`src/rtl/counter_sequencer.sv`:
```
// counter_sequencer: command-driven 8-bit counter with a programmable
// prescaler, compare match, wrap detection and an optional one-shot mode.
// Commands arrive on a valid/ready handshake, are latched on acceptance and
// executed on the following clock edge, so at most one command is accepted
// every two cycles.
//
// Optional feature: define COUNTER_SEQ_DIR_EN to enable down counting,
// selected by SET_MODE operand bit 1. Without the macro the counter only
// counts up and no down-count logic exists.

module counter_sequencer #(
   parameter int PRESCALE_W = 8
) (
   input  logic                  clk,
   input  logic                  rst,
   input  logic                  cmd_valid,
   output logic                  cmd_ready,
   input  logic [2:0]            cmd_op,
   input  logic [15:0]           cmd_data,
   output logic [7:0]            cnt,
   output logic                  match,
   output logic                  wrap,
   output logic                  running
);

   typedef enum logic [1:0] {
      IDLE = 2'd0,
      RUN  = 2'd1,
      DONE = 2'd2
   } state_t;

   typedef enum logic [2:0] {
      OP_NOP          = 3'd0,
      OP_START        = 3'd1,
      OP_STOP         = 3'd2,
      OP_LOAD         = 3'd3,
      OP_SET_PRESCALE = 3'd4,
      OP_SET_COMPARE  = 3'd5,
      OP_SET_MODE     = 3'd6,
      OP_CLEAR        = 3'd7
   } op_t;

   state_t                state_q;
   logic [7:0]            cnt_q;
   logic [PRESCALE_W-1:0] pre_q;
   logic [PRESCALE_W-1:0] prescale_q;
   logic [7:0]            compare_q;
   logic                  oneShot_q;
`ifdef COUNTER_SEQ_DIR_EN
   logic                  countDown_q;
`endif
   logic                  pendValid_q;
   op_t                   pendOp_q;
   logic [15:0]           pendData_q;
   logic                  ready_q;
   logic                  match_q;
   logic                  wrap_q;

   logic                  tick;
   logic [7:0]            cntNext_d;
   logic                  wrapHit;
   logic                  cmdExec;
   logic                  unusedData;

   // Only part of the operand is meaningful for any opcode; the rest is
   // deliberately ignored.
   assign unusedData = ^pendData_q;

   // Tick and next count value; a non-NOP command executing on this edge
   // takes priority over the tick, so the tick path is bypassed then.
   always_comb begin
      tick    = (state_q == RUN) && (pre_q == prescale_q);
      cmdExec = pendValid_q && (pendOp_q != OP_NOP);
`ifdef COUNTER_SEQ_DIR_EN
      cntNext_d = countDown_q ? (cnt_q - 8'd1) : (cnt_q + 8'd1);
      wrapHit   = countDown_q ? (cnt_q == 8'h00) : (cnt_q == 8'hFF);
`else
      cntNext_d = cnt_q + 8'd1;
      wrapHit   = (cnt_q == 8'hFF);
`endif
   end

   // Command handshake, command execution, prescaler and counter update.
   always_ff @(posedge clk) begin
      if (rst) begin
         state_q     <= IDLE;
         cnt_q       <= 8'h00;
         pre_q       <= '0;
         prescale_q  <= '0;
         compare_q   <= 8'hFF;
         oneShot_q   <= 1'b0;
`ifdef COUNTER_SEQ_DIR_EN
         countDown_q <= 1'b0;
`endif
         pendValid_q <= 1'b0;
         pendOp_q    <= OP_NOP;
         pendData_q  <= 16'h0000;
         ready_q     <= 1'b1;
         match_q     <= 1'b0;
         wrap_q      <= 1'b0;
      end else begin
         match_q <= 1'b0;
         wrap_q  <= 1'b0;

         if (cmd_valid && ready_q) begin
            pendValid_q <= 1'b1;
            pendOp_q    <= op_t'(cmd_op);
            pendData_q  <= cmd_data;
            ready_q     <= 1'b0;
         end else begin
            pendValid_q <= 1'b0;
            ready_q     <= 1'b1;
         end

         if (state_q == RUN) begin
            pre_q <= tick ? '0 : pre_q + PRESCALE_W'(1);
         end else begin
            pre_q <= '0;
         end

         if (cmdExec) begin
            case (pendOp_q)
               OP_START: begin
                  state_q <= RUN;
                  pre_q   <= '0;
               end
               OP_STOP: begin
                  state_q <= IDLE;
                  pre_q   <= '0;
               end
               OP_LOAD: begin
                  cnt_q <= pendData_q[7:0];
                  pre_q <= '0;
               end
               OP_SET_PRESCALE: begin
                  prescale_q <= pendData_q[PRESCALE_W-1:0];
                  pre_q      <= '0;
               end
               OP_SET_COMPARE: begin
                  compare_q <= pendData_q[7:0];
                  pre_q     <= '0;
               end
               OP_SET_MODE: begin
                  oneShot_q   <= pendData_q[0];
`ifdef COUNTER_SEQ_DIR_EN
                  countDown_q <= pendData_q[1];
`endif
               end
               OP_CLEAR: begin
                  cnt_q <= 8'h00;
                  pre_q <= '0;
               end
               default: begin
               end
            endcase
         end else if (tick) begin
            cnt_q  <= cntNext_d;
            wrap_q <= wrapHit;
            if (cntNext_d == compare_q) begin
               match_q <= 1'b1;
               if (oneShot_q) begin
                  state_q <= DONE;
               end
            end
         end
      end
   end

   assign cmd_ready = ready_q;
   assign cnt       = cnt_q;
   assign match     = match_q;
   assign wrap      = wrap_q;
   assign running   = (state_q == RUN);

endmodule
```
`config.mk`:
```
export PLATFORM = asap7
export DESIGN_NAME = counter_sequencer
export DESIGN_NICKNAME = d
export VERILOG_FILES = /design/src/rtl/counter_sequencer.sv
export SDC_FILE = /design/constraint.sdc
export NUM_CORES = 1
export LEC_CHECK = 0
export ABC_AREA = 1
export BUFFER_PORTS_ARGS = -buffer_cell BUFx4_ASAP7_75t_R
export CORE_MARGIN = 2.5
export CORE_UTILIZATION = 55
export CORNER = BC
export DETAILED_ROUTE_END_ITERATION = 10
export PLACE_DENSITY = 0.77
export SLEW_MARGIN = 30
export SYNTH_ARGS = -nofsm -noshare
export SYNTH_HDL_FRONTEND = slang
export SYNTH_SLANG_ARGS = --single-unit
```
`constraint.sdc`:
```
# times in ps, capacitances in fF
create_clock -name clk -period 275 [get_ports clk]
set_clock_uncertainty 5 [all_clocks]
set_input_delay 0 -clock clk [delete_from_list [all_inputs] [get_ports clk]]
set_output_delay 0 -clock clk [all_outputs]
set_load 1 [all_outputs]
```
======== Yosys cells after proc, flatten, opt, wreduce, memory -nomap -nowiden ========
Cells that the tools add are included.
cells by class
  $add $sub $neg .......................... 2
  $mul .................................... 0
  div/mod/pow operators ................... 0
  order comparisons ....................... 0
  eq/ne operators ......................... 13
  shift operators ......................... 0
  mux-type cells .......................... 15
  bitwise logic cells ..................... 1
  reduce and logical (&&, ||, !) cells .... 14
operators by type and width
  operator                                                                count
  8-bit two-way mux                                                       6
  8-bit by 1-bit adder with 8-bit output (second input constant)          2
  8-bit equality test                                                     2
  8-bit case mux with 2 select lines                                      1
  3-bit equality test (second input constant)                             4
  8-bit equality test (second input constant)                             1
  2-bit two-way mux                                                       4
  2-bit AND reduction                                                     4
  3-bit by 2-bit equality test with 1-bit output (second input constant)  2
  3-bit by 1-bit != test with 1-bit output (second input constant)        2
  2-bit nonzero test                                                      3
  6-bit OR reduction                                                      1
  2-bit case mux with 2 select lines                                      1
  4-bit AND reduction                                                     1
  3-bit by 1-bit equality test with 1-bit output (second input constant)  1
  1-bit logical AND                                                       3
  1-bit two-way mux                                                       3
  3-bit nonzero test                                                      1
  3-bit OR reduction                                                      1
  2-bit by 1-bit equality test with 1-bit output (second input constant)  1
  1-bit NOT                                                               1
storage, ports and cells
  register bits ........................... 50
  latch bits .............................. 0
  bits in writable memories ............... 0
  ROM bits ................................ 0
  input bits .............................. 22
  output and inout port bits .............. 12
  logic and storage cells ................. 57
  memories kept ........................... 0

======== Logic depth before layout (Yosys ltp) ========
Gate-level depths: netlist (run 1).
  depth after elaboration ................. 6
  mapped depth ............................ 12
  mapped depth without buffers ............ 11

======== Least setup slack after synthesis (run 1) ========
No wires, ideal clock.
  path type ............................... register to register
  from .................................... register cnt_q[2] (netlist: cnt[2])
  to ...................................... register state_q[0]
  library setup time ...................... 15.4 ps
  arrival ................................. 205.2 ps
  required time ........................... 254.6 ps
  slack ................................... 49.4 ps
  cell stages (with the launch flop) ...... 12
  path buffers ............................ 0
  clock period less this slack ............ 225.6 ps
  path through ............................ DFFHQNx1 -> NOR2x1 -> NAND2x2 -> NOR2x2 -> INVx3 -> NAND2x2 -> NOR2x2 -> AOI21x1 -> NAND3x1 -> OAI21x1 -> AND2x4 -> NOR2x2
between the ends
  longest elaborated chain between the ends .. 4
RTL lines
  element                                 line  RTL
  from (decl)                             44    logic [7:0] cnt_q;
  from (signal assigned)                  132   cnt_q <= pendData_q[7:0];
  from (signal assigned)                  157   cnt_q <= cntNext_d;
  8-bit by 1-bit adder with 8-bit output  78    cntNext_d = cnt_q + 8'd1;
  8-bit equality test                     159   if (cntNext_d == compare_q) begin
  2-bit nonzero test (no line)            -
  4-bit AND reduction (no line)           -
  to (signal assigned)                    86    state_q <= IDLE;
  to (signal assigned)                    124   state_q <= RUN;
  to (signal assigned)                    162   state_q <= DONE;
  to (decl)                               43    state_t state_q;
No other way between the ends.
A chain may end at the register's enable or synchronous reset.

======== Worst setup path in the final report (run 1) ========
  from .................................... register cnt_q[1] (netlist: cnt[1])
  to ...................................... register state_q[0]
Same word-level chain as after synthesis.

==> results.toml, run 1 <==
[worst_setup_path]
cpMostUsedCell = "NOR2x2"
cp.buffers_inverters = 1
ff2ff_setup_slack_ps = 23
r2r-start = "cnt[1]$_SDFFE_PP0P_"
cp-end-kind = "flip-flop"
slowest_delay_ps = 62
r2r-end = "state_q[0]$_SDFFE_PP0P_"
startpoint_type = "flip-flop"
crit_family = "simple AND/OR/NAND/NOR gates"
worstPathRequired_ps = 304
worstPathMaxFanout = 8
cp_data_arrival_time_ps = 280
crit_chain = "NOR2x2, NAND2x2, NOR2x2, INVx3, NAND2x2, NOR2x2, AOI21x1, NAND3x1, OAI21x1, AND2x4, NOR2x2"
cpMaxStageDelayCell = "DFFHQNx1"
reg2reg_depth = 11
criticalPathCategory = "flip-flop to flip-flop"
cp_num_cells = 11

[detailed_routing]
first_pass_iters = 4
vias = 2720
viasPerCell = 6.27
ant_nets = 0
drc = 0
postRouteWirelength_um = 698
drt_iter0_drc = 37
wl_per_cell_um = 1.61

[floorplan]
rows = 30
die_y_um = 13.5
dieArea_um2 = 181
pin_count = 34
core_um2 = 67.8
start_util = 0.581
chipWidth_um = 13.5

[global_routing]
track_usage = 0.0491
grt-ovfl-total = 0
grt_pass1_wl_mm = 1.18
grt_max_degree = 21
grt_pass1_vias = 2553

[logic_synthesis]
synth.area.top_cells = "DFFHQNx1 (37%), NAND2x1 (7.1%), INVx1 (6.4%)"
syn_inst = 314
synth_top_cell_by_area = "DFFHQNx1"
synth_area_um2 = 39.4
yosysWarningCount = 1
syn-num-nets = 336
synth_cell_types = 32
async_flop_share = 0
yosysMostFrequentCell = "INVx1"
ys_seq_elements = 50
yosys_most_used_dff = "DFFHQNx1"
seq_area_frac_synth = 0.370
synth_commonest_cells = "INVx1 (58), DFFHQNx1 (50), NAND2x1 (32), NOR2x1 (27)"
yosysTopAreaCellShare = 0.370
post_synth.cell_area_avg_um2 = 0.125

[timing]
tns_ps = 0
setup_viol = 0
finalHoldViolations = 0
max_slew_margin = 0.705
period_needed_ps = 252
worstMarginPinSlew_ps = 94.4
drv_slew = 0
rsz0062_at_grt = "false"
clock.fmax_mhz = 3970
fin_crit_sh = 0.916

[clock_tree]
cts.reportedPaths.clkPinSlew_ps = 35
cts_buffers = 5
post-cts-setup-buffers = 0
cts_root_buffer = "BUFx2"
cts.sinks = 50
cts_tree = "built"
clockBufferDepth = 2
htree_levels = 2
clock_latency_ps = 43

[placed_design]
place.gp.congestion = 0.561
place_hpwl_um = 532
port-buffer-count = 25
placed_cell_area_um2 = 42.7

[power_and_ir_drop]
ir_drop_mv = 3.81
leakage_nw = 29.4
power_density_mw_per_mm2 = 11900

[layout]
drive_gt1_frac = 0.297
fillers = 354
layout.nets = 395
area_delta_synth_final_pct = 17.9
seq_area_um2 = 14.6
multi_input_area_um2 = 21.0
n_antenna_cell = 0
fin_area_um2 = 46.4

[flow_run]
maxCapViolations = 0

[worst_hold_path]
min_to = "pendData_q[1]$_SDFFE_PP0P_"
hold_depth = 5
hold_class = "input pin to flip-flop"
hold_path.startpoint = "cmd_data[1]"

[outcome]
status = "finished clean"
==> cell usage in the layout, fill, tap and decap left out, drive strengths merged, types with 3 or more instances in the layout <==
cell    Yosys  routed
XNOR2       3       3
AND3        7       7
NAND3       4       4
AOI22       8       8
NAND2      35      35
BUF        14      73
NOR3        3       3
AOI21      19      19
NOR2       31      31
AO22       12      12
OAI21      18      18
INV        59      60
DFFHQN     50      50
OA211       9       9
AND2        7       7
OA21        3       3
AO21       19      19
XOR2        6       6
==> routing by layer <==
metal / wire [µm] / GRT usage / share of wire
M7: 0 / 0 / 0
M5: 15 / 0.0116 / 0.021
M6: 0 / 0 / 0
M4: 77 / 0.0253 / 0.11
M2: 282 / 0.107 / 0.40
M3: 323 / 0.0946 / 0.46
==> worst reg2reg max path: stages, from the launching register on <==
cell      delay, ps
DFFHQNx1         62
NOR2x2           30
NAND2x2          34
NOR2x2           19
INVx3            11
NAND2x2           9
NOR2x2            8
AOI21x1           9
NAND3x1          16
OAI21x1          13
AND2x4           19
NOR2x2            6
==> final cells by class <==
class                   count  share of cell area
repair buffers             66               0.120
multi-input cells         191               0.452
clock inverters             1             0.00157
inverters                  59              0.0562
flip-flops and latches     50               0.314
well taps                  60              0.0377
clock buffers               7              0.0179
==> state kept, by name (all words and copies together), names as in the netlist <==
signal	cells
state_q	2
match	1
prescale_q	8
pendData_q	8
compare_q	8
wrap	1
pendOp_q	3
pendValid_q	1
cmd_ready	1
pre_q	8
cnt	8
oneShot_q	1
==> power breakdown <==
part           total, mW  internal (mW)  switching, mW
clock              0.167         0.0767         0.0906
sequential         0.295          0.286        0.00916
combinational     0.0923         0.0446         0.0477
total              0.555          0.407          0.147
==> cells by family after synthesis <==
family / synth area share
and+or+nand+nor: 0.232
buffers and inverters: 0.0966
DFF: 0.370
xor gates and xnor gates: 0.0367
AOI/OAI and AO/OA: 0.265
==> repair_timing <==
action | CTS | global route
hold buffers | 38 | 0
resized for setup | 0 | 0
endpoints found under the hold margin | 28 | 0
==> worst max-delay path by stage <==
stage / slack [ps] / to / start
after global routing: 13 / state_q[0]$_SDFFE_PP0P_ / cnt[1]$_SDFFE_PP0P_
final: 23 / state_q[0]$_SDFFE_PP0P_ / cnt[1]$_SDFFE_PP0P_
after floorplan: 49 / state_q[0]$_SDFFE_PP0P_ / cnt[2]$_SDFFE_PP0P_
after detailed placement: 27 / state_q[0]$_SDFFE_PP0P_ / cnt[1]$_SDFFE_PP0P_
after CTS: 25 / state_q[0]$_SDFFE_PP0P_ / cnt[1]$_SDFFE_PP0P_
after global placement: 29 / state_q[0]$_SDFFE_PP0P_ / cnt[1]$_SDFFE_PP0P_
==> per-stage QoR <==
stage,std cells,utilization,worst slack [ps],total power [mW],hold slack (ps)
after CTS,434,0.685,24.6,0.557,1.22
final,434,0.685,23.2,0.555,2.20
after global routing,434,0.685,12.6,0.570,0.0982
after global placement,388,0.631,28.8,0.385,14.9
after detailed placement,388,0.631,27.1,0.386,15.1
after floorplan,314,-,49.4,0.369,-2.40
No activity file was read; power rests on OpenSTA's default activity.
==> run 2, diff against run 1 <==
--- a/config.mk
+++ b/config.mk
@@ -10,6 +10,7 @@
 export CORE_MARGIN = 2.5
 export CORE_UTILIZATION = 55
 export CORNER = BC
+export CTS_BUF_LIST = BUFx8_ASAP7_75t_R
 export DETAILED_ROUTE_END_ITERATION = 10
 export PLACE_DENSITY = 0.77
 export SLEW_MARGIN = 30
==> run 2 against run 1 <==
- design area down 0.13%
- via count down 1.1%
- combinational power down 1%
- critical endpoint unchanged
==> results.toml, run 2 (same netlist as run 1, synthesis figures left out) <==
[layout]
fin_area_um2 = 46.4
n_antenna_cell = 0
utilization = 0.684
layout_commonest_cell = "INVx1"
drive_gt1_frac = 0.291
fillers = 352
layout.nets = 392
final_cell_mix = "INVx1 (58), DFFHQNx1 (50), BUFx2 (35)"
area_delta_synth_final_pct = 17.7

[worst_setup_path]
r2r-start = "cnt[1]$_SDFFE_PP0P_"
criticalPathCategory = "flip-flop to flip-flop"
worstPathMaxFanout = 8
cp_data_arrival_time_ps = 272
cp-end-kind = "flip-flop"
cp-startpoint = "cnt[1]$_SDFFE_PP0P_"
startpoint_type = "flip-flop"
worstPathRequired_ps = 300

[power_and_ir_drop]
internal_power_uw = 418
power_uw = 568
power_density_mw_per_mm2 = 12200
p_comb_frac = 0.160
seqPwrFrac = 0.522
sw_frac_of_total = 0.263
switching_power_uw = 149
leakage_nw = 29.4
clockPowerShare = 0.317
ir_drop_mv = 4.80

[global_routing]
grt-ovfl-total = 0
grt_pass1_wl_mm = 1.15
grt_pass1_vias = 2543
grt_max_degree = 21
track_usage = 0.0482

[placed_design]
port-buffer-count = 25
placed_cell_area_um2 = 42.7
place_hpwl_um = 532
place_ws_ps = 27.1
place.gp.congestion = 0.561

[clock_tree]
clockBufferDepth = 2
clock_latency_ps = 38
cts.reportedPaths.clkPinSlew_ps = 16
post-cts-setup-buffers = 0
cts_root_buffer = "BUFx8"
cts_tree = "built"
cts_buffers = 5
htree_levels = 2
cts.sinks = 50

[floorplan]
start_util = 0.581
pin_count = 34
core_um2 = 67.8
chipWidth_um = 13.5
die_y_um = 13.5
rows = 30
dieArea_um2 = 181

[timing]
finalHoldViolations = 0
period_needed_ps = 247
max_slew_margin = 0.699
worstMarginPinSlew_ps = 96.2
fin_crit_sh = 0.899
worst_slack_ps = 27.7
tns_ps = 0
setup_viol = 0
rsz0062_at_grt = "false"
drv_slew = 0
clock.fmax_mhz = 4040

[detailed_routing]
drc = 0
wl_per_cell_um = 1.59
vias = 2690
postRouteWirelength_um = 685
drt_iter0_drc = 58
ant_nets = 0
viasPerCell = 6.24
first_pass_iters = 4

[worst_hold_path]
hold_class = "input pin to flip-flop"
hold_path.startpoint = "cmd_valid"

[flow_run]
maxCapViolations = 0

[outcome]
status = "finished clean"
==> run 2: changes by cell type in the layout (fill, tap and decap cells not counted), sizes merged <==
cell and change:
BUF -5, INV +2
==> run 2: timing repair <==
item,CTS,global route
endpoints found under the hold margin,21,0
hold buffers,35,0
setup endpoints to repair,0,0
resized for setup,0,0
==> run 2: worst paths after layout <==
kind,depth (start not counted),slack (ps),end
setup / recovery,11,28,state_q[0]$_SDFFE_PP0P_
hold / removal,3,4,pendValid_q$_SDFF_PP0_
setup reg to reg,11,28,state_q[0]$_SDFFE_PP0P_
hold reg to reg,2,42,state_q[1]$_SDFFE_PP0P_
==> run 2: layer usage <==
layer,vias up,track usage,routed length [µm],part of all wire
M7,-,0,0,0
M5,0,0.0116,14,0.020
M3,103,0.0949,325,0.47
M6,0,0,0,0
M4,18,0.0253,74,0.11
M1,1127,-,-,-
M2,1442,0.102,270,0.39
==> run 2: power groups by stage <==
stage	clock network (mW)	registers [mW]	logic [mW]
6_report	0.180	0.296	0.0911
5_1_grt	0.191	0.297	0.0955
4_1_cts	0.183	0.297	0.0912
3_5_place_dp	0	0.306	0.0798
3_3_place_gp	0	0.306	0.0794
2_1_floorplan	0	0.303	0.0659
==> run 2: area by class of cell <==
class | count | area [µm²] | area share
inverters | 59 | 2.61 | 0.0563
flip-flops and latches | 50 | 14.6 | 0.314
clock inverters | 3 | 0.190 | 0.00409
clock buffers | 5 | 0.875 | 0.0189
well taps | 60 | 1.75 | 0.0377
repair buffers | 63 | 5.37 | 0.116
multi-input cells | 191 | 21.0 | 0.453
==> run 2: metrics by stage <==
stage | std cells | hold slack, ps
4_1_cts | 431 | 1.45
3_3_place_gp | 388 | 14.9
2_1_floorplan | 314 | -2.40
5_1_grt | 431 | 2.40
3_5_place_dp | 388 | 15.1
6_report | 431 | 3.55
==> run 2: worst max-delay path: stages, from the launching register on <==
cell and delay [ps]:
DFFHQNx1 58, NOR2x2 29, NAND2x2 32, NOR2x2 18
INVx3 10, NAND2x2 9, NOR2x2 8, AOI21x1 9
NAND3x1 16, OAI21x1 13, AND2x4 19, NOR2x2 6
==> run 3, diff against run 2 <==
--- a/config.mk
+++ b/config.mk
@@ -7,10 +7,11 @@
 export LEC_CHECK = 0
 export ABC_AREA = 1
 export BUFFER_PORTS_ARGS = -buffer_cell BUFx4_ASAP7_75t_R
-export CORE_MARGIN = 2.5
+export CORE_MARGIN = 1.2
 export CORE_UTILIZATION = 55
 export CORNER = BC
 export CTS_BUF_LIST = BUFx8_ASAP7_75t_R
+export CTS_CLUSTER_SIZE = 25
 export DETAILED_ROUTE_END_ITERATION = 10
 export PLACE_DENSITY = 0.77
 export SLEW_MARGIN = 30
==> run 3 against run 2 <==
- hold slack better by 0.74 ps
- sequential power about the same
- core utilization unchanged
- clock-buffer cell count unchanged
- sequential cell count unchanged
- non-clock buffer count unchanged
- die area down 35%
- largest cell class unchanged
==> results.toml, run 3 (same netlist as run 1, synthesis figures left out) <==
[outcome]
status = "finished clean"

[clock_tree]
cts_buffers = 5
htree_levels = 2
clock_latency_ps = 38
cts.repair.resized = 0
cts_tree = "built"
cts.reportedPaths.clkPinSlew_ps = 14
cts_root_buffer = "BUFx8"
clockBufferDepth = 2
cts.sinks = 50

[detailed_routing]
postRouteWirelength_um = 652
dr_wl_m3_um = 314
wl_m2_um = 269
drc = 0
ant_nets = 0
first_pass_iters = 4
viasPerCell = 6.23
drt_iter0_drc = 33
vias = 2684
wl_per_cell_um = 1.51
m4WireLength_um = 58

[floorplan]
start_util = 0.581
dieArea_um2 = 118
die_y_um = 10.9
core_um2 = 67.8
chipWidth_um = 10.9
rows = 30
pin_count = 34

[timing]
fin_crit_sh = 0.902
period_needed_ps = 248
setup_viol = 0
rsz0062_at_grt = "false"
drv_slew = 0
finalHoldViolations = 0
tns_ps = 0
worstMarginPinSlew_ps = 94.1
worst_slack_ps = 26.9
clock.fmax_mhz = 4030
holdWs_ps = 4.29
max_slew_margin = 0.706

[worst_setup_path]
cpMaxStageDelayCell = "DFFHQNx1"
worstPathRequired_ps = 300
cp_data_arrival_time_ps = 273
criticalPathCategory = "flip-flop to flip-flop"
cpMostUsedCell = "NOR2x2"
cp_num_cells = 11
startpoint_type = "flip-flop"
crit_chain = "NOR2x2, NAND2x2, NOR2x2, INVx3, NAND2x2, NOR2x2, AOI21x1, NAND3x1, OAI21x1, AND2x4, NOR2x2"
reg2reg_depth = 11
slowest_delay_ps = 58
cp.buffers_inverters = 1
worstPathMaxFanout = 8
crit_family = "simple AND/OR/NAND/NOR gates"
cp-end-kind = "flip-flop"

[placed_design]
placed_cells = 388
placed_cell_area_um2 = 42.7
port-buffer-count = 25
place.gp.congestion = 0.548
place_ws_ps = 25.8
place_hpwl_um = 496

[global_routing]
grt_pass1_vias = 2513
track_usage = 0.0703
grt_max_degree = 21
grt-ovfl-total = 0
grt_pass1_wl_mm = 1.12

[layout]
final_cell_mix = "INVx1 (58), DFFHQNx1 (50), BUFx2 (35)"
utilization = 0.684
fin_area_um2 = 46.4
layout_commonest_cell = "INVx1"
area_delta_synth_final_pct = 17.7
drive_gt1_frac = 0.291
instances_no_fill = 431
layout.nets = 392
n_antenna_cell = 0

[power_and_ir_drop]
power_density_mw_per_mm2 = 12200
ir_drop_mv = 3.70
leakage_nw = 29.4
power_uw = 566

[worst_hold_path]
hold_class = "input pin to flip-flop"
hold_depth = 3

[flow_run]
maxCapViolations = 0
## run 3: cell counts in the layout (fill, tap and decap cells not counted)
Identical to the previous run, type by type.
## run 3: what timing repair did
action	CTS	global route
hold buffers	35	0
setup buffers	0	0
endpoints found under the hold margin	21	0
## run 3: layout make-up
type                       count  area (µm²)
fill                         365        21.4
multi-input combinational    191        21.0
sequential                    50        14.6
timing repair buffer          63        5.37
inverter                      59        2.61
tap                           60        1.75
clock buffer                   5       0.875
clock inverter                 3       0.190
## run 3: path summary, 6_finish.rpt
kind,from,end,slack (ps)
min reg2reg,state_q[1]$_SDFFE_PP0P_,state_q[1]$_SDFFE_PP0P_,42
max reg2reg,cnt[1]$_SDFFE_PP0P_,state_q[0]$_SDFFE_PP0P_,27
min,cmd_valid,pendValid_q$_SDFF_PP0_,4
max,cnt[1]$_SDFFE_PP0P_,state_q[0]$_SDFFE_PP0P_,27
## run 3: power by group
group / switching (mW) / internal (mW) / leakage (nW) / total [mW]
Combinational: 0.0469 / 0.0439 / 20.7 / 0.0907
Clock: 0.0923 / 0.0870 / 0.875 / 0.179
Sequential: 0.00916 / 0.287 / 7.85 / 0.296
Total: 0.148 / 0.418 / 29.4 / 0.566
## run 3: per-layer routing
metal,GRT usage,up-vias,part of all wire
M2,0.162,1430,0.41
M4,0.0256,17,0.089
M6,0,0,0
M3,0.139,110,0.48
M7,0,-,0
M5,0.0138,0,0.015
M1,-,1127,-
## run 3: tightest hold or removal path, cell delays in order
cell    delay (ps)
BUFx2           10
BUFx4           18
AND3x1          26
